[src/rtl/datatypes_globals_pkg.sv]
// rtl/datatypes_globals_pkg.sv - shared payload/source types and arbiter helpers
package datatypes_globals_pkg;

    typedef logic [31:0] rtl_data_t;

    // Widest source index the arbiter supports (NUM_REQ up to 16)
    localparam int ARB_SRC_W = 4;
    typedef logic [ARB_SRC_W-1:0] arb_src_t;

    // Occupancy of the two-entry output stage
    typedef enum logic [1:0] {
        OCC_EMPTY = 2'd0,
        OCC_ONE   = 2'd1,
        OCC_FULL  = 2'd2
    } occ_e;

    // Wrap an index that is at most 2*n-1 back into 0..n-1
    function automatic int rr_wrap(input int idx, input int n);
        return (idx >= n) ? idx - n : idx;
    endfunction

endpackage

[src/rtl/valid_ready_rr_arbiter_if.sv]
// rtl/valid_ready_rr_arbiter_if.sv - requester and downstream handshake bundle
interface valid_ready_rr_arbiter_if
    import datatypes_globals_pkg::*;
#(
    parameter type DATA_T  = rtl_data_t,
    parameter int  NUM_REQ = 4,
    parameter int  SRC_W   = $clog2(NUM_REQ)
) ();

    logic [NUM_REQ-1:0] in_valid;
    logic [NUM_REQ-1:0] in_ready;
    DATA_T              in_data [NUM_REQ];
    logic               out_valid;
    logic               out_ready;
    DATA_T              out_data;
    logic [SRC_W-1:0]   out_src;

    // Requesters and downstream sink
    modport master (
        output in_valid, in_data, out_ready,
        input  in_ready, out_valid, out_data, out_src
    );

    // Arbiter side
    modport slave (
        input  in_valid, in_data, out_ready,
        output in_ready, out_valid, out_data, out_src
    );

endinterface

[src/rtl/valid_ready_skid_buffer.sv]
// rtl/valid_ready_skid_buffer.sv - two-entry (main + skid) valid/ready output stage
module valid_ready_skid_buffer
    import datatypes_globals_pkg::*;
#(
    parameter type DATA_T = rtl_data_t
) (
    input  logic  clk,
    input  logic  reset,
    input  logic  s_valid,
    output logic  s_ready,
    input  DATA_T s_data,
    output logic  m_valid,
    input  logic  m_ready,
    output DATA_T m_data
);

    occ_e  occ;
    occ_e  occ_nxt;
    DATA_T main_q;
    DATA_T skid_q;
    logic  push;
    logic  pop;
    logic  load_main;
    logic  main_from_skid;
    logic  load_skid;

    // Readiness depends only on registered occupancy, never on m_ready
    assign s_ready = (occ != OCC_FULL);
    assign m_valid = (occ != OCC_EMPTY);
    assign m_data  = main_q;
    assign push    = s_valid & s_ready;
    assign pop     = m_valid & m_ready;

    // Occupancy next-state and entry load selection
    always_comb begin
        occ_nxt        = occ;
        load_main      = 1'b0;
        main_from_skid = 1'b0;
        load_skid      = 1'b0;
        case (occ)
            OCC_EMPTY: begin
                if (push) begin
                    load_main = 1'b1;
                    occ_nxt   = OCC_ONE;
                end
            end
            OCC_ONE: begin
                if (push && pop) begin
                    load_main = 1'b1;
                end else if (push) begin
                    load_skid = 1'b1;
                    occ_nxt   = OCC_FULL;
                end else if (pop) begin
                    occ_nxt = OCC_EMPTY;
                end
            end
            OCC_FULL: begin
                if (pop) begin
                    main_from_skid = 1'b1;
                    load_skid      = push;
                    occ_nxt        = push ? OCC_FULL : OCC_ONE;
                end
            end
            default: occ_nxt = OCC_EMPTY;
        endcase
    end

    // Occupancy and entry registers; reset discards any buffered beats
    always_ff @(posedge clk) begin
        if (reset) begin
            occ    <= OCC_EMPTY;
            main_q <= '0;
            skid_q <= '0;
        end else begin
            occ <= occ_nxt;
            if (load_main) begin
                main_q <= s_data;
            end else if (main_from_skid) begin
                main_q <= skid_q;
            end
            if (load_skid) begin
                skid_q <= s_data;
            end
        end
    end

endmodule

[src/rtl/valid_ready_rr_arbiter.sv]
// rtl/valid_ready_rr_arbiter.sv - round-robin N:1 valid/ready arbiter with skid output stage
module valid_ready_rr_arbiter
    import datatypes_globals_pkg::*;
#(
    parameter type DATA_T  = rtl_data_t,
    parameter int  NUM_REQ = 4,
    parameter int  SRC_W   = $clog2(NUM_REQ)
) (
    input logic                     clk,
    input logic                     reset,
    valid_ready_rr_arbiter_if.slave bus
);

    typedef struct packed {
        DATA_T            data;
        logic [SRC_W-1:0] src;
    } beat_t;

    logic [SRC_W-1:0] rr_ptr;
    logic [SRC_W-1:0] gnt_idx;
    logic             gnt_found;
    logic             can_accept;
    logic             push;
    beat_t            push_beat;
    beat_t            head_beat;

    // First valid requester at or above rr_ptr, wrapping modulo NUM_REQ
    always_comb begin
        gnt_found = 1'b0;
        gnt_idx   = '0;
        for (int k = 0; k < NUM_REQ; k++) begin
            if (!gnt_found && bus.in_valid[rr_wrap(int'(rr_ptr) + k, NUM_REQ)]) begin
                gnt_found = 1'b1;
                gnt_idx   = SRC_W'(rr_wrap(int'(rr_ptr) + k, NUM_REQ));
            end
        end
    end

    assign push = gnt_found & can_accept & ~reset;

    // One-hot ready toward the winning requester only
    always_comb begin
        bus.in_ready = '0;
        if (push) begin
            bus.in_ready[gnt_idx] = 1'b1;
        end
    end

    assign push_beat.data = bus.in_data[gnt_idx];
    assign push_beat.src  = gnt_idx;

    // Pointer moves past the winner only when a beat is actually taken
    always_ff @(posedge clk) begin
        if (reset) begin
            rr_ptr <= '0;
        end else if (push) begin
            rr_ptr <= SRC_W'(rr_wrap(int'(gnt_idx) + 1, NUM_REQ));
        end
    end

    valid_ready_skid_buffer #(
        .DATA_T (beat_t)
    ) u_skid (
        .clk     (clk),
        .reset   (reset),
        .s_valid (push),
        .s_ready (can_accept),
        .s_data  (push_beat),
        .m_valid (bus.out_valid),
        .m_ready (bus.out_ready),
        .m_data  (head_beat)
    );

    assign bus.out_data = head_beat.data;
    assign bus.out_src  = head_beat.src;

endmodule

[src/flat_wrapper.sv]
// flat-port wrapper written by rule: the top's interface ports become plain ports
module valid_ready_rr_arbiter_flat import datatypes_globals_pkg::*;
#(
    parameter type DATA_T  = rtl_data_t,
    parameter int  NUM_REQ = 4,
    parameter int  SRC_W   = $clog2(NUM_REQ)
)
  (clk, reset, bus_in_valid, bus_in_data, bus_out_ready, bus_in_ready, bus_out_valid, bus_out_data, bus_out_src);
  valid_ready_rr_arbiter_if #(.DATA_T(DATA_T), .NUM_REQ(NUM_REQ), .SRC_W(SRC_W)) bus_i ();
  input logic clk;
  input logic reset;
  input wire logic [$bits(bus_i.in_valid)-1:0] bus_in_valid;
  input wire logic [$bits(bus_i.in_data)-1:0] bus_in_data;
  input wire logic [$bits(bus_i.out_ready)-1:0] bus_out_ready;
  output wire logic [$bits(bus_i.in_ready)-1:0] bus_in_ready;
  output wire logic [$bits(bus_i.out_valid)-1:0] bus_out_valid;
  output wire logic [$bits(bus_i.out_data)-1:0] bus_out_data;
  output wire logic [$bits(bus_i.out_src)-1:0] bus_out_src;
  assign bus_i.in_valid = bus_in_valid;
  assign bus_i.in_data = {>>{bus_in_data}};
  assign bus_i.out_ready = bus_out_ready;
  assign bus_in_ready = bus_i.in_ready;
  assign bus_out_valid = bus_i.out_valid;
  assign bus_out_data = bus_i.out_data;
  assign bus_out_src = bus_i.out_src;
  valid_ready_rr_arbiter #(.DATA_T(DATA_T), .NUM_REQ(NUM_REQ), .SRC_W(SRC_W)) u_core (.clk(clk), .reset(reset), .bus(bus_i));
endmodule
[config.mk]
export PLATFORM = ihp-sg13g2
export DESIGN_NAME = valid_ready_rr_arbiter_flat
export DESIGN_NICKNAME = d
export VERILOG_FILES = /design/src/rtl/datatypes_globals_pkg.sv /design/src/rtl/valid_ready_rr_arbiter_if.sv /design/src/rtl/valid_ready_skid_buffer.sv /design/src/rtl/valid_ready_rr_arbiter.sv /design/src/flat_wrapper.sv
export SDC_FILE = /design/constraint.sdc
export NUM_CORES = 1
export LEC_CHECK = 0
export BUFFER_PORTS_ARGS = -buffer_cell sg13g2_buf_2
export CORE_UTILIZATION = 50
export DETAILED_ROUTE_END_ITERATION = 7
export PLACE_DENSITY = 0.84
export SETUP_SLACK_MARGIN = 0.3
export SYNTH_ARGS = -nofsm -noshare
export SYNTH_HDL_FRONTEND = slang
export SYNTH_SLANG_ARGS = --single-unit
[constraint.sdc]
create_clock -name clk -period 2.2 [get_ports clk]
set_input_delay 0 -clock clk [delete_from_list [all_inputs] [get_ports clk]]
set_output_delay 0 -clock clk [all_outputs]
set_load 0.05 [all_outputs]
[ihp-sg13g2_excerpts/config.mk]
# Some lines of ihp-sg13g2/config.mk
# A value set with ?= is a default, which the design's own settings replace.
export DONT_USE_CELLS += \
sg13g2_lgcp_1 \
sg13g2_sighold \
sg13g2_slgcp_1 \
sg13g2_dfrbp_2
export MIN_ROUTING_LAYER    ?= Metal2
export MAX_ROUTING_LAYER    ?= Metal5
[ihp-sg13g2_excerpts/tech.lef]
# Some lines of ihp-sg13g2/lef/sg13g2_tech.lef
LAYER Metal1
  TYPE ROUTING ;
  DIRECTION HORIZONTAL ;
  PITCH 0.42 ;
  WIDTH 0.16 ;
END Metal1
LAYER Metal2
  TYPE ROUTING ;
  DIRECTION VERTICAL ;
  PITCH 0.48 ;
  WIDTH 0.20 ;
END Metal2
LAYER Metal3
  TYPE ROUTING ;
  DIRECTION HORIZONTAL ;
  PITCH 0.42 ;
  WIDTH 0.20 ;
END Metal3
LAYER Metal4
  TYPE ROUTING ;
  DIRECTION VERTICAL ;
  PITCH 0.48 ;
  WIDTH 0.20 ;
END Metal4
LAYER Metal5
  TYPE ROUTING ;
  DIRECTION HORIZONTAL ;
  PITCH 0.42 ;
  WIDTH 0.20 ;
END Metal5
# Some lines of ihp-sg13g2/lef/sg13g2_stdcell.lef
SITE CoreSite
  CLASS CORE ;
  SIZE 0.48 BY 3.78 ;
END CoreSite
[ihp-sg13g2_excerpts/setRC.tcl]
# Some lines of ihp-sg13g2/setRC.tcl
# Resistance in kohm and capacitance in pF, per um of wire. Final timing uses extracted values instead.
set_layer_rc -layer Metal2 -resistance 2.53519E-03 -capacitance 1.69121E-04
set_layer_rc -layer Metal3 -resistance 1.54329E-03 -capacitance 1.82832E-04
set_layer_rc -layer Metal4 -resistance 6.31424E-04 -capacitance 1.66454E-04
set_layer_rc -layer Metal5 -resistance 6.84051E-04 -capacitance 8.57431E-05
set_wire_rc -signal -resistance 2.07259E-03 -capacitance 1.73072E-04
set_wire_rc -clock -resistance 2.48603E-03 -capacitance 1.44812E-04
[ihp-sg13g2_excerpts/cells.lib]
/* An excerpt, not the whole library; the values are those that the flow read. Cells: for some kinds
   of gate, the type with the most instances after synthesis (run 1). It also covers part of the
   worst setup path after synthesis (run 1). Some of that path's arcs have their delay table, in
   full. Of an arc's conditions, only those that set its delay on the path are kept. Everything else
   is left out. */
/* ihp-sg13g2/lib/sg13g2_stdcell_typ_1p20V_25C.lib */
library (sg13g2_stdcell_typ_1p20V_25C) {
  delay_model : table_lookup;
  capacitive_load_unit (1,pf);
  leakage_power_unit : "1pW";
  time_unit : "1ns";
  voltage_unit : "1V";
  nom_temperature : 25;
  nom_voltage : 1.2;
  operating_conditions (sg13g2_stdcell_typ_1p20V_25C) {
    process : 1;
    temperature : 25;
    voltage : 1.2;
  }
  lu_table_template (TIMING_DELAY_7x7ds1) {
    variable_1 : input_net_transition;
    variable_2 : total_output_net_capacitance;
  }
  cell (sg13g2_a21oi_1) {
    area : 9.072;
    cell_leakage_power : 114.477;
    pin (Y) {
      direction : "output";
      function : "!((A1*A2)+B1)";
    }
    pin (A1) {
      direction : "input";
      capacitance : 0.00301392;
    }
    pin (A2) {
      direction : "input";
      capacitance : 0.00304949;
    }
    pin (B1) {
      direction : "input";
      capacitance : 0.00287829;
    }
  }
  cell (sg13g2_a221oi_1) {
    area : 14.5152;
    pin (Y) {
      direction : "output";
      function : "!((A1*A2)+(B1*B2)+C1)";
      timing () {
        related_pin : "B1";
        timing_sense : negative_unate;
        timing_type : combinational;
        when : "(A1 * !A2 * B2 * !C1)";
        cell_rise (TIMING_DELAY_7x7ds1) {
          index_1 ("0.0186, 0.0966, 0.174, 0.3294, 0.6408, 1.263, 2.5074");
          index_2 ("0.001, 0.0234, 0.039, 0.0648, 0.108, 0.18, 0.3");
          values ( \
            "0.0954356, 0.296232, 0.433787, 0.660945, 1.04095, 1.67418, 2.72955", \
            "0.122105, 0.32595, 0.464102, 0.691878, 1.0722, 1.70558, 2.76193", \
            "0.141586, 0.351917, 0.490416, 0.718543, 1.0994, 1.73289, 2.78956", \
            "0.169938, 0.40228, 0.54362, 0.772564, 1.15366, 1.78748, 2.84372", \
            "0.207464, 0.48954, 0.64349, 0.881386, 1.26593, 1.90095, 2.95675", \
            "0.254606, 0.618826, 0.801697, 1.06937, 1.4767, 2.12261, 3.17955", \
            "0.323366, 0.80188, 1.03714, 1.36095, 1.83484, 2.5348, 3.6255" \
          );
        }
      }
    }
    pin (A1) {
      direction : "input";
      capacitance : 0.00296655;
    }
    pin (A2) {
      direction : "input";
      capacitance : 0.00300247;
    }
    pin (B1) {
      direction : "input";
      capacitance : 0.00292453;
    }
    pin (B2) {
      direction : "input";
      capacitance : 0.00302059;
    }
    pin (C1) {
      direction : "input";
      capacitance : 0.0028559;
    }
  }
  cell (sg13g2_buf_4) {
    area : 14.5152;
    pin (X) {
      direction : "output";
      function : "A";
      timing () {
        related_pin : "A";
        timing_sense : positive_unate;
        timing_type : combinational;
        cell_rise (TIMING_DELAY_7x7ds1) {
          index_1 ("0.0186, 0.0966, 0.174, 0.3294, 0.6408, 1.263, 2.5074");
          index_2 ("0.001, 0.0936, 0.156, 0.2592, 0.432, 0.72, 1.2");
          values ( \
            "0.0708627, 0.146472, 0.190494, 0.262318, 0.382614, 0.582578, 0.915767", \
            "0.112562, 0.189354, 0.233147, 0.305124, 0.425221, 0.625319, 0.958699", \
            "0.142069, 0.221334, 0.264958, 0.336668, 0.456993, 0.657009, 0.989728", \
            "0.186016, 0.270647, 0.313167, 0.384914, 0.504516, 0.704125, 1.03711", \
            "0.250398, 0.343617, 0.387176, 0.458528, 0.576566, 0.774763, 1.10751", \
            "0.343592, 0.452729, 0.497676, 0.567669, 0.685707, 0.882699, 1.21466", \
            "0.476174, 0.609273, 0.659483, 0.731131, 0.84833, 1.04444, 1.3752" \
          );
        }
      }
    }
    pin (A) {
      direction : "input";
      capacitance : 0.00370215;
    }
  }
  cell (sg13g2_dfrbpq_1) {
    area : 48.9888;
    cell_leakage_power : 510.516;
    pin (Q) {
      direction : "output";
      function : "IQ";
    }
    pin (CLK) {
      direction : "input";
      capacitance : 0.00276968;
    }
    pin (D) {
      direction : "input";
      capacitance : 0.00141962;
    }
    pin (RESET_B) {
      direction : "input";
      capacitance : 0.00508666;
    }
    ff (IQ,IQN) {
      clear : "RESET_B'";
      clocked_on : "CLK";
      next_state : "D";
    }
  }
  cell (sg13g2_mux2_1) {
    area : 18.144;
    pin (X) {
      direction : "output";
      function : "(!S*A0)+(S*A1)";
      timing () {
        related_pin : "S";
        timing_sense : negative_unate;
        timing_type : combinational;
        when : "(A0 * !A1)";
        cell_fall (TIMING_DELAY_7x7ds1) {
          index_1 ("0.0186, 0.0966, 0.174, 0.3294, 0.6408, 1.263, 2.5074");
          index_2 ("0.001, 0.0234, 0.039, 0.0648, 0.108, 0.18, 0.3");
          values ( \
            "0.138607, 0.204684, 0.240811, 0.299048, 0.395457, 0.555442, 0.821987", \
            "0.171992, 0.237997, 0.274246, 0.332492, 0.428918, 0.58914, 0.855724", \
            "0.193266, 0.259153, 0.295551, 0.353757, 0.450214, 0.610351, 0.876965", \
            "0.223782, 0.289763, 0.326061, 0.384371, 0.480781, 0.640974, 0.90745", \
            "0.268417, 0.334422, 0.370815, 0.429111, 0.525507, 0.685743, 0.952196", \
            "0.330238, 0.396961, 0.433315, 0.491585, 0.588106, 0.748273, 1.01484", \
            "0.412935, 0.481315, 0.517845, 0.576458, 0.672935, 0.833431, 1.0999" \
          );
        }
      }
    }
    pin (A0) {
      direction : "input";
      capacitance : 0.00278055;
    }
    pin (A1) {
      direction : "input";
      capacitance : 0.00288461;
    }
    pin (S) {
      direction : "input";
      capacitance : 0.00505031;
    }
  }
  cell (sg13g2_nand2_1) {
    area : 7.2576;
    cell_leakage_power : 81.2456;
    pin (Y) {
      direction : "output";
      function : "!(A*B)";
    }
    pin (A) {
      direction : "input";
      capacitance : 0.00288593;
    }
    pin (B) {
      direction : "input";
      capacitance : 0.00297812;
    }
  }
}
# ---- Use of the excerpt's cells after synthesis (run 1)
# cell_type n area_um2
set synth_cell_usage {}
lappend synth_cell_usage {nand2_1 95 689.5}
lappend synth_cell_usage {dfrbpq_1 72 3527.2}
lappend synth_cell_usage {a21oi_1 58 526.2}
lappend synth_cell_usage {a221oi_1 24 348.4}
lappend synth_cell_usage {mux2_1 12 217.7}
lappend synth_cell_usage {buf_4 2 29.0}
lappend synth_cell_usage {{other types (19)} 172 2474.8}
lappend synth_cell_usage {{all cells} 435 7812.7}

# ---- Cell delays on the worst setup path before layout (run 1)
# OpenSTA, ideal clock, no wires.
dict set report synth_launch {
  path_type {register to output}
  launch_clock_arrival_ns 0.0000
}
# cell_type pins edge_in_out in_slew_ns fanout load_cap_pF arc_delay_ns
set synth_path_arcs {}
lappend synth_path_arcs {dfrbpq_1 {CLK to Q} {rise to rise} 0.0000 6 0.0181 0.1972}
lappend synth_path_arcs {mux2_1 {S to X} {rise to fall} 0.0830 1 0.0029 0.1718}
lappend synth_path_arcs {a221oi_1 {B1 to Y} {fall to rise} 0.0346 1 0.0023 0.1125}
lappend synth_path_arcs {buf_1 {A to X} {rise to rise} 0.0991 2 0.0114 0.1143}
lappend synth_path_arcs {buf_8 {A to X} {rise to rise} 0.0580 10 0.0674 0.1012}
lappend synth_path_arcs {buf_4 {A to X} {rise to rise} 0.0479 10 0.0399 0.1185}
lappend synth_path_arcs {nand2_1 {B to Y} {rise to fall} 0.0569 2 0.0057 0.0679}
lappend synth_path_arcs {nor2_1 {B to Y} {fall to rise} 0.0847 1 0.0500 0.3514}
dict set report synth_path_end {
  arrival_ns 1.2348
  t_required_ns 2.2000
  setup_slack_ns 0.9652
}

==> results.cfg, run 1 <==
[routing]
drt-total-wl_um = 18400
avgRoutedWirePerCell_um = 25.7
vias_per_cell = 5.56
dr.first_iter.drc_count = 279
drt-metal2-wl_um = 9630
metal4_length_um = 472
drc = 0
ant_nets = 0
wl_metal3_um = 8280
drtPass1Iterations = 4
vias = 3981

[placement]
place_area_sq_um = 9810
portBuffers = 173
dp.cells = 688
dp_slack_ns = 0.549
place.gp.congestion = 0.602
hpwlAfterDp_um = 15100

[sta]
rsz0062_at_grt = no
whs_ns = 0.0301
layout_min_cycle_time_ns = 1.72
timing.final.ws_setup_ns = 0.482
drv_fanout = 1
tightest_slew_ns = 0.399
finClkSkew_ns = 0.00270
setup_violations = 0
drv_slew = 0
setup_tns_ns = 0
relSlewSlack = 0.841
fmax_mhz = 582
period_share = 0.781
finalHoldViolations = 0

[cts]
clk_pin_slew_ns = 0.03
clock_tree.root_cell = buf_4
cts_resized = 0
cts_tree = done
ctsHoldBuffers = 3
cts_made_buffers = 17
h-tree-depth = 4
cts_sinks = 72
cts_max_path_buffers = 2
clkLatencyLatePin_ns = 0.34
cts_setup_buffers = 0

[power]
p_leak_nw = 358
irDropWorstVdd_uv = 5540
seqPwrFrac = 0.530
intPower_mw = 2.82
comb_power_share = 0.219
cellPowerDensity_nw_per_um2 = 356
switching_power_mw = 0.842
swShare = 0.230
pwr-share-clk = 0.251

[cells_and_area]
n_antenna_cell = 0
n_fill_cell = 728
nets = 845
drive_above_1_share = 0.284
design_area_sq_um = 10300
area_growth_pct = 31.7
stdcell_count = 716

[logic_synthesis]
synth-seq-cells = 72
avgSynthCellArea_sq_um = 18.0
netlist_top_cells_area = dfrbpq_1 (45%), mux4_1 (16%), nand2_1 (8.8%)
ys_seq_area_frac = 0.451
syn-cell-area_sq_um = 7810
yosysTopAreaCell = dfrbpq_1
syn_inst = 435
yosys_most_used_dff = dfrbpq_1
yosys-top-cells-count = nand2_1 (95), dfrbpq_1 (72), a21oi_1 (58)
synthDistinctLibCells = 25
netlist.area_leader.share = 0.451
synth_warnings = 1
synthMostInstantiatedCell = nand2_1

[run_status]
status = finished with violations
violations = fanout limit

[grt]
grt_pass1_vias = 4231
grt_max_degree = 17
globalRoute.totalOverflow = 0
grt_antenna_before_repair = 0
grt_pass1_wl_um = 28300
grt_usage = 0.0968

[setup_path]
cp_max_fo = 6
cp.required_ns = 2.20
critPathKind = reg2out
r2r_start = u_core.rr_ptr[1]
worst_r2r_path_depth = 7
critPathArrivalTime_ns = 1.72
crit_start = u_core.rr_ptr[1]
critPathLaunchType = flop
worst_setup_path_end_kind = output pin

[floorplan]
initial_utilization = 0.520
core_sq_um = 15000
io_pins = 174
die_w_um = 160
rows = 32
die_h_um = 160
nWellTaps = 0
dieArea_sq_um = 25600

[min_path]
min_from = bus_in_data[57]
hold_path_depth = 4
hold_class = in2reg

[run]
maxCapViolations = 0
registers in the layout, summed over array words and instances, names as in the netlist:
signal                count
u_core.u_skid.m_data     34
u_core.rr_ptr             2
u_core.u_skid.skid_q     34
u_core.u_skid.occ         2
area by class of cell:
type / instances / area [sq um] / area share
Multi-Input combinational cell: 291 / 3650 / 0.355
Inverter: 30 / 163 / 0.0159
Tie cell: 72 / 523 / 0.0508
Clock buffer: 17 / 392 / 0.0381
Timing Repair Buffer: 226 / 1990 / 0.193
Sequential cell: 72 / 3530 / 0.343
Clock inverter: 8 / 43.5 / 0.00423
routing by layer:
layer,up-vias,share of wire,track usage
Metal1,2102,-,-
Metal2,1788,0.52,0.246
Metal3,91,0.45,0.150
Metal4,0,0.026,0.00248
Metal5,-,0,0
path summary, 6_finish.rpt:
check | to | slack [ns]
worst max-delay path | bus_in_ready[3] | 0.48
worst min-delay path | u_core.u_skid.m_data[27] | 0.03
worst max register to register | u_core.u_skid.m_data[25] | 0.55
worst min register to register | u_core.u_skid.skid_q[6] | 0.30
per-stage QoR:
| stage | util | power [mW] |
|---|---|---|
| floorplan | - | 2.54 |
| global placement | 0.652 | 2.73 |
| detailed placement | 0.652 | 2.75 |
| CTS | 0.684 | 3.68 |
| global route | 0.684 | 3.80 |
| finish | 0.684 | 3.66 |
worst max-delay path, stage by stage, from the launching register on:
cell	delay, ns
dfrbpq_1	0.23
mux2_1	0.19
a221oi_1	0.15
buf_1	0.22
buf_1	0.22
nand2_1	0.12
nor2_1	0.09
buf_2	0.16
power by group through the flow:
| stage | logic [mW] | registers (mW) | clock network [mW] |
|---|---|---|---|
| floorplan | 0.474 | 2.06 | 0 |
| global placement | 0.774 | 1.95 | 0 |
| detailed placement | 0.792 | 1.96 | 0 |
| CTS | 0.800 | 1.94 | 0.935 |
| global route | 0.863 | 1.95 | 0.987 |
| finish | 0.802 | 1.94 | 0.921 |
cell usage in the layout, fill, tap and decap left out:
cell,Yosys,routed
and2_1,2,2
buf_1,12,46
nand2_1,95,95
a21o_1,1,1
mux4_1,32,32
dlygate4sd3_1,0,3
a21oi_2,7,7
nor2_1,30,30
buf_8,7,16
a21oi_1,58,58
a221oi_1,24,24
or2_1,1,1
tiehi,1,72
nor4_2,1,1
dfrbpq_1,72,72
nor3_2,1,1
buf_2,20,177
nand2b_1,4,4
nor2b_1,3,3
mux2_1,12,12
buf_4,2,1
xor2_1,1,1
o21ai_1,13,13
inv_1,30,38
a22oi_1,2,2
nor3_1,4,4
logic make-up (layout without fill, tap and decap cells):
group                  Yosys count  count (layout)  synth area share
AND/OR/NAND/NOR                141             141             0.137
AO/OA/AOI/OAI                  105             105             0.144
flip-flops                      72              72             0.451
buffers and inverters           71             281            0.0801
multiplexers                    44              44             0.184
other                            1              72          0.000929
XOR/XNOR                         1               1           0.00186
(Power assumes the default switching activity.)
==> run 2, diff against run 1 <==
--- a/config.mk
+++ b/config.mk
@@ -6,9 +6,9 @@
 export NUM_CORES = 1
 export LEC_CHECK = 0
 export BUFFER_PORTS_ARGS = -buffer_cell sg13g2_buf_2
-export CORE_UTILIZATION = 50
+export CORE_UTILIZATION = 47
 export DETAILED_ROUTE_END_ITERATION = 7
-export PLACE_DENSITY = 0.84
+export PLACE_DENSITY = 0.83
 export SETUP_SLACK_MARGIN = 0.3
 export SYNTH_ARGS = -nofsm -noshare
 export SYNTH_HDL_FRONTEND = slang
==> constraint.sdc (replaced) <==
create_clock -name clk -period 1.5 [get_ports clk]
set_input_delay 0 -clock clk [delete_from_list [all_inputs] [get_ports clk]]
set_output_delay 0 -clock clk [all_outputs]
set_load 0.05 [all_outputs]
==> run 2 against run 1 <==
Compared with the run above:
- the flow still finishes with violations (fanout limit)
- flip-flop and latch count did not move
- critical path type is now reg2reg
- combinational power up 81%
- register-to-register slack worse by 0.46 ns
==> results.cfg, run 2 (same netlist as run 1, synthesis figures left out) <==
[sta]
rsz0062_at_grt = yes
whs_ns = 0.0460
relSlewSlack = 0.904
drv_slew = 0
setup_violations = 0
layout_min_cycle_time_ns = 1.41
drv_fanout = 1
finClkSkew_ns = 0.00623
period_share = 0.942
setup_tns_ns = 0
finalHoldViolations = 0
fmax_mhz = 708
tightest_slew_ns = 0.241

[power]
pwr-share-clk = 0.240
p_leak_nw = 392
switching_power_mw = 1.34
intPower_mw = 4.33
irDropWorstVdd_uv = 12000
cellPowerDensity_nw_per_um2 = 503
comb_power_share = 0.256
swShare = 0.236
seqPwrFrac = 0.504

[cts]
cts_max_path_buffers = 2
clkLatencyLatePin_ns = 0.33
cts_sinks = 72
cts_made_buffers = 17
clock_tree.root_cell = buf_4
cts_tree = done
clk_pin_slew_ns = 0.03
h-tree-depth = 4

[setup_path]
worst_setup_path_end_kind = flop
critPathLaunchType = flop
crit_buf_inv = 4
cp.required_ns = 1.68
crit_slowest_cell = dfrbpq_2
critPathArrivalTime_ns = 1.59
r2r_setup_slack_ns = 0.09
timing.critical_path.max_delay_family = buffers and inverters
crit_chain = mux2_1 > a221oi_1 > buf_4 > buf_16 > buf_16 > buf_1 > mux4_1 > nand2_1 > a221oi_1
critPathKind = reg2reg
cp_max_fo = 8
crit_path_max_incr_delay_ns = 0.22

[floorplan]
nWellTaps = 0
rows = 33
io_pins = 174
dieArea_sq_um = 26900
die_w_um = 164
initial_utilization = 0.487
core_sq_um = 16000
die_h_um = 164

[routing]
drc = 0
dr.first_iter.drc_count = 201
vias = 4257
drtPass1Iterations = 5
metal4_length_um = 659
avgRoutedWirePerCell_um = 27.4
drt-total-wl_um = 20300
wl_metal3_um = 8170
vias_per_cell = 5.74
ant_nets = 0
drt-metal2-wl_um = 11500

[grt]
grt_antenna_before_repair = 0
globalRoute.totalOverflow = 0
grt_pass1_vias = 4264
grt_pass1_wl_um = 29800
grt_max_degree = 17
grt_usage = 0.0988

[cells_and_area]
area_growth_pct = 44.2
nets = 870
drive_above_1_share = 0.401
n_antenna_cell = 0
final_cell_mix = buf_2 (180), nand2_1 (74), tiehi (72)
layout_commonest_cell = buf_2

[run_status]
violations = fanout limit
status = finished with violations

[placement]
portBuffers = 173
hpwlAfterDp_um = 15900
place.gp.congestion = 0.590

[run]
maxCapViolations = 0

[min_path]
hold_class = in2reg
## run 2: final timing paths
kind,cells after the start,end,from
worst max-delay path,9,u_core.u_skid.m_data[12],u_core.rr_ptr[1]
worst min-delay path,4,u_core.u_skid.m_data[23],bus_in_data[85]
worst max register to register,9,u_core.u_skid.m_data[12],u_core.rr_ptr[1]
worst min register to register,2,u_core.u_skid.m_data[33],u_core.u_skid.m_data[33]
## run 2: through the flow
| stage | setup WS, ns | instances | cell area, sq um | total power, mW | util |
|---|---|---|---|---|---|
| global route | -0.00465 | 741 | 11300 | 5.86 | 0.702 |
| global placement | 0.129 | 694 | 9950 | 4.03 | 0.620 |
| detailed placement | 0.0140 | 694 | 9950 | 4.07 | 0.620 |
| CTS | 0.124 | 734 | 10800 | 5.55 | 0.675 |
| floorplan | 0.265 | 506 | 8330 | 3.72 | - |
| finish | 0.0870 | 741 | 11300 | 5.67 | 0.702 |
## run 2: final cells by class
class	count	area, sq um
fillers	716	4780
multi-input cells	291	3910
flip-flops and latches	72	3530
repair buffers	251	2710
tie cells	72	523
clock buffers	17	392
inverters	30	163
clock inverters	8	43.5
## run 2: routing by layer
metal,track usage,share of wire
Metal5,0,0
Metal4,0.00187,0.032
Metal3,0.141,0.40
Metal2,0.267,0.57
## run 2: power groups by stage
stage	combinational [mW]	clock (mW)	sequential (mW)
final	1.45	1.36	2.85
after detailed placement	1.20	0	2.88
after floorplan	0.696	0	3.03
after CTS	1.32	1.38	2.85
after global routing	1.54	1.46	2.86
after global placement	1.16	0	2.87
## run 2: worst register-to-register path, stage by stage (launching register included)
cell and delay (ns):
dfrbpq_2 0.22, mux2_1 0.17, a221oi_1 0.17, buf_4 0.17, buf_16 0.09, buf_16 0.07
buf_1 0.07, mux4_1 0.11, nand2_1 0.06, a221oi_1 0.14
## run 2: repair_timing
| action | in CTS | in global routing |
|---|---|---|
| pin swaps | 5 | 23 |
| hold buffers | 4 | 0 |
| resized for setup | 53 | 63 |
| hold endpoints to repair | 3 | 0 |
| setup buffers | 11 | 7 |
| setup endpoints to repair | 73 | 74 |
==> run 3, diff against run 2 <==
--- a/config.mk
+++ b/config.mk
@@ -8,7 +8,7 @@
 export BUFFER_PORTS_ARGS = -buffer_cell sg13g2_buf_2
 export CORE_UTILIZATION = 47
 export DETAILED_ROUTE_END_ITERATION = 7
-export PLACE_DENSITY = 0.83
+export PLACE_DENSITY = 0.75
 export SETUP_SLACK_MARGIN = 0.3
 export SYNTH_ARGS = -nofsm -noshare
 export SYNTH_HDL_FRONTEND = slang
==> run 3 against run 2 <==
Compared with the run above:
- the flow still finishes with violations (fanout limit)
- register-to-register slack improved by 0.04 ns
- clock skew decreased by 0.0032 ns
- core utilization decreased by 0.51 points
- wire length decreased by 2.8%
- sequential power about the same
- cell count increased by 2.4%
- largest cell class unchanged
- combinational power decreased by 3%
- via count decreased by 1.9%
==> results.cfg, run 3 (same netlist as run 1, synthesis figures left out) <==
[placement]
hpwlAfterDp_um = 15400
place.gp.congestion = 0.614
portBuffers = 173

[cells_and_area]
final_cell_mix = buf_2 (187), nand2_1 (74), tiehi (72)
nets = 888
layout_commonest_cell = buf_2
drive_above_1_share = 0.370
area_growth_pct = 43.2
n_antenna_cell = 0

[sta]
relSlewSlack = 0.900
drv_slew = 0
finalHoldViolations = 0
setup_tns_ns = 0
fmax_mhz = 729
setup_violations = 0
period_share = 0.914
layout_min_cycle_time_ns = 1.37
tightest_slew_ns = 0.252
rsz0062_at_grt = yes
drv_fanout = 1
whs_ns = 0.0429
finClkSkew_ns = 0.00303

[routing]
drt-total-wl_um = 19800
metal4_length_um = 597
drtPass1Iterations = 4
avgRoutedWirePerCell_um = 26.0
wl_metal3_um = 7550
vias_per_cell = 5.50
drt-metal2-wl_um = 11600
vias = 4177
drc = 0
ant_nets = 0
dr.first_iter.drc_count = 214

[grt]
grt_pass1_wl_um = 29700
globalRoute.totalOverflow = 0
grt_pass1_vias = 4204
grt_max_degree = 17
grt_usage = 0.0980
grt_antenna_before_repair = 0

[setup_path]
critPathLaunchType = flop
worst_r2r_path_depth = 8
crit_path_max_incr_delay_ns = 0.22
crit_slowest_cell = a221oi_1
cp_max_fo = 6
cp.required_ns = 1.67
critPathKind = reg2reg
worst_setup_path_end_kind = flop
crit_chain = mux2_1 > a221oi_1 > buf_8 > buf_16 > buf_16 > mux4_1 > nand2_2 > a221oi_1
critPathArrivalTime_ns = 1.54

[floorplan]
rows = 33
nWellTaps = 0
dieArea_sq_um = 26900
io_pins = 174
die_w_um = 164
initial_utilization = 0.487
core_sq_um = 16000
die_h_um = 164

[power]
irDropWorstVdd_uv = 10800
cellPowerDensity_nw_per_um2 = 501
p_leak_nw = 386

[min_path]
hold_path_depth = 4
hold_class = in2reg

[cts]
clk_pin_slew_ns = 0.03
cts_sinks = 72
cts_made_buffers = 17
cts_max_path_buffers = 2
clkLatencyLatePin_ns = 0.33
clock_tree.root_cell = buf_4
h-tree-depth = 4
cts_tree = done

[run]
maxCapViolations = 0

[run_status]
violations = fanout limit
status = finished with violations
run 3: cell count changes in the layout (fill, tap and decap cells not counted), sizes merged:
cell,delta
dlygate4sd3,-1
buf,+19
run 3: cell type report:
cell class	count	area, sq um
inverters	30	163
tie cells	72	523
multi-input cells	291	3830
flip-flops and latches	72	3530
clock inverters	8	43.5
repair buffers	269	2700
fillers	763	4860
clock buffers	17	392
run 3: timing repair:
action,4_1_cts,5_1_grt
endpoints found under the setup margin,72,73
hold buffers,3,0
resized for setup,38,43
setup buffers,18,10
hold endpoints to repair,6,0
pin swaps,19,17
run 3: per-layer routing:
metal / GRT usage / share of wire / up-vias
Metal1: - / - / 2195
Metal3: 0.136 / 0.38 / 126
Metal5: 0 / 0 / -
Metal2: 0.271 / 0.59 / 1856
Metal4: 0.00102 / 0.030 / 0
run 3: critical path, delay by kind of cell (launching register included):
kind | cells | cell delay [ns]
compound gates | 2 | 0.38
buf+inv | 3 | 0.30
mux | 2 | 0.27
flops | 1 | 0.21
simple gates | 1 | 0.06
run 3: stage by stage:
step	utilization	total power [mW]	worst slack [ns]	cell area [sq um]	std cells
after floorplan	-	3.72	0.265	8330	506
after CTS	0.680	5.56	0.0885	10900	749
after global placement	0.625	4.06	0.106	10000	702
after detailed placement	0.625	4.09	-0.0502	10000	703
after global routing	0.697	5.84	0.0248	11200	759
final	0.697	5.61	0.129	11200	759
run 3: final timing paths:
path | startpoint | to | slack (ns)
setup / recovery | u_core.rr_ptr[1] | u_core.u_skid.m_data[10] | 0.13
hold / removal | bus_in_data[92] | u_core.u_skid.m_data[30] | 0.04
setup reg to reg | u_core.rr_ptr[1] | u_core.u_skid.m_data[10] | 0.13
hold reg to reg | u_core.u_skid.skid_q[3] | u_core.u_skid.skid_q[3] | 0.30
run 3: power by group:
| group | internal, mW | switching [mW] | total [mW] |
|---|---|---|---|
| registers | 2.79 | 0.0529 | 2.85 |
| logic | 0.690 | 0.723 | 1.41 |
| clock network | 0.818 | 0.528 | 1.35 |
| total | 4.30 | 1.30 | 5.61 |
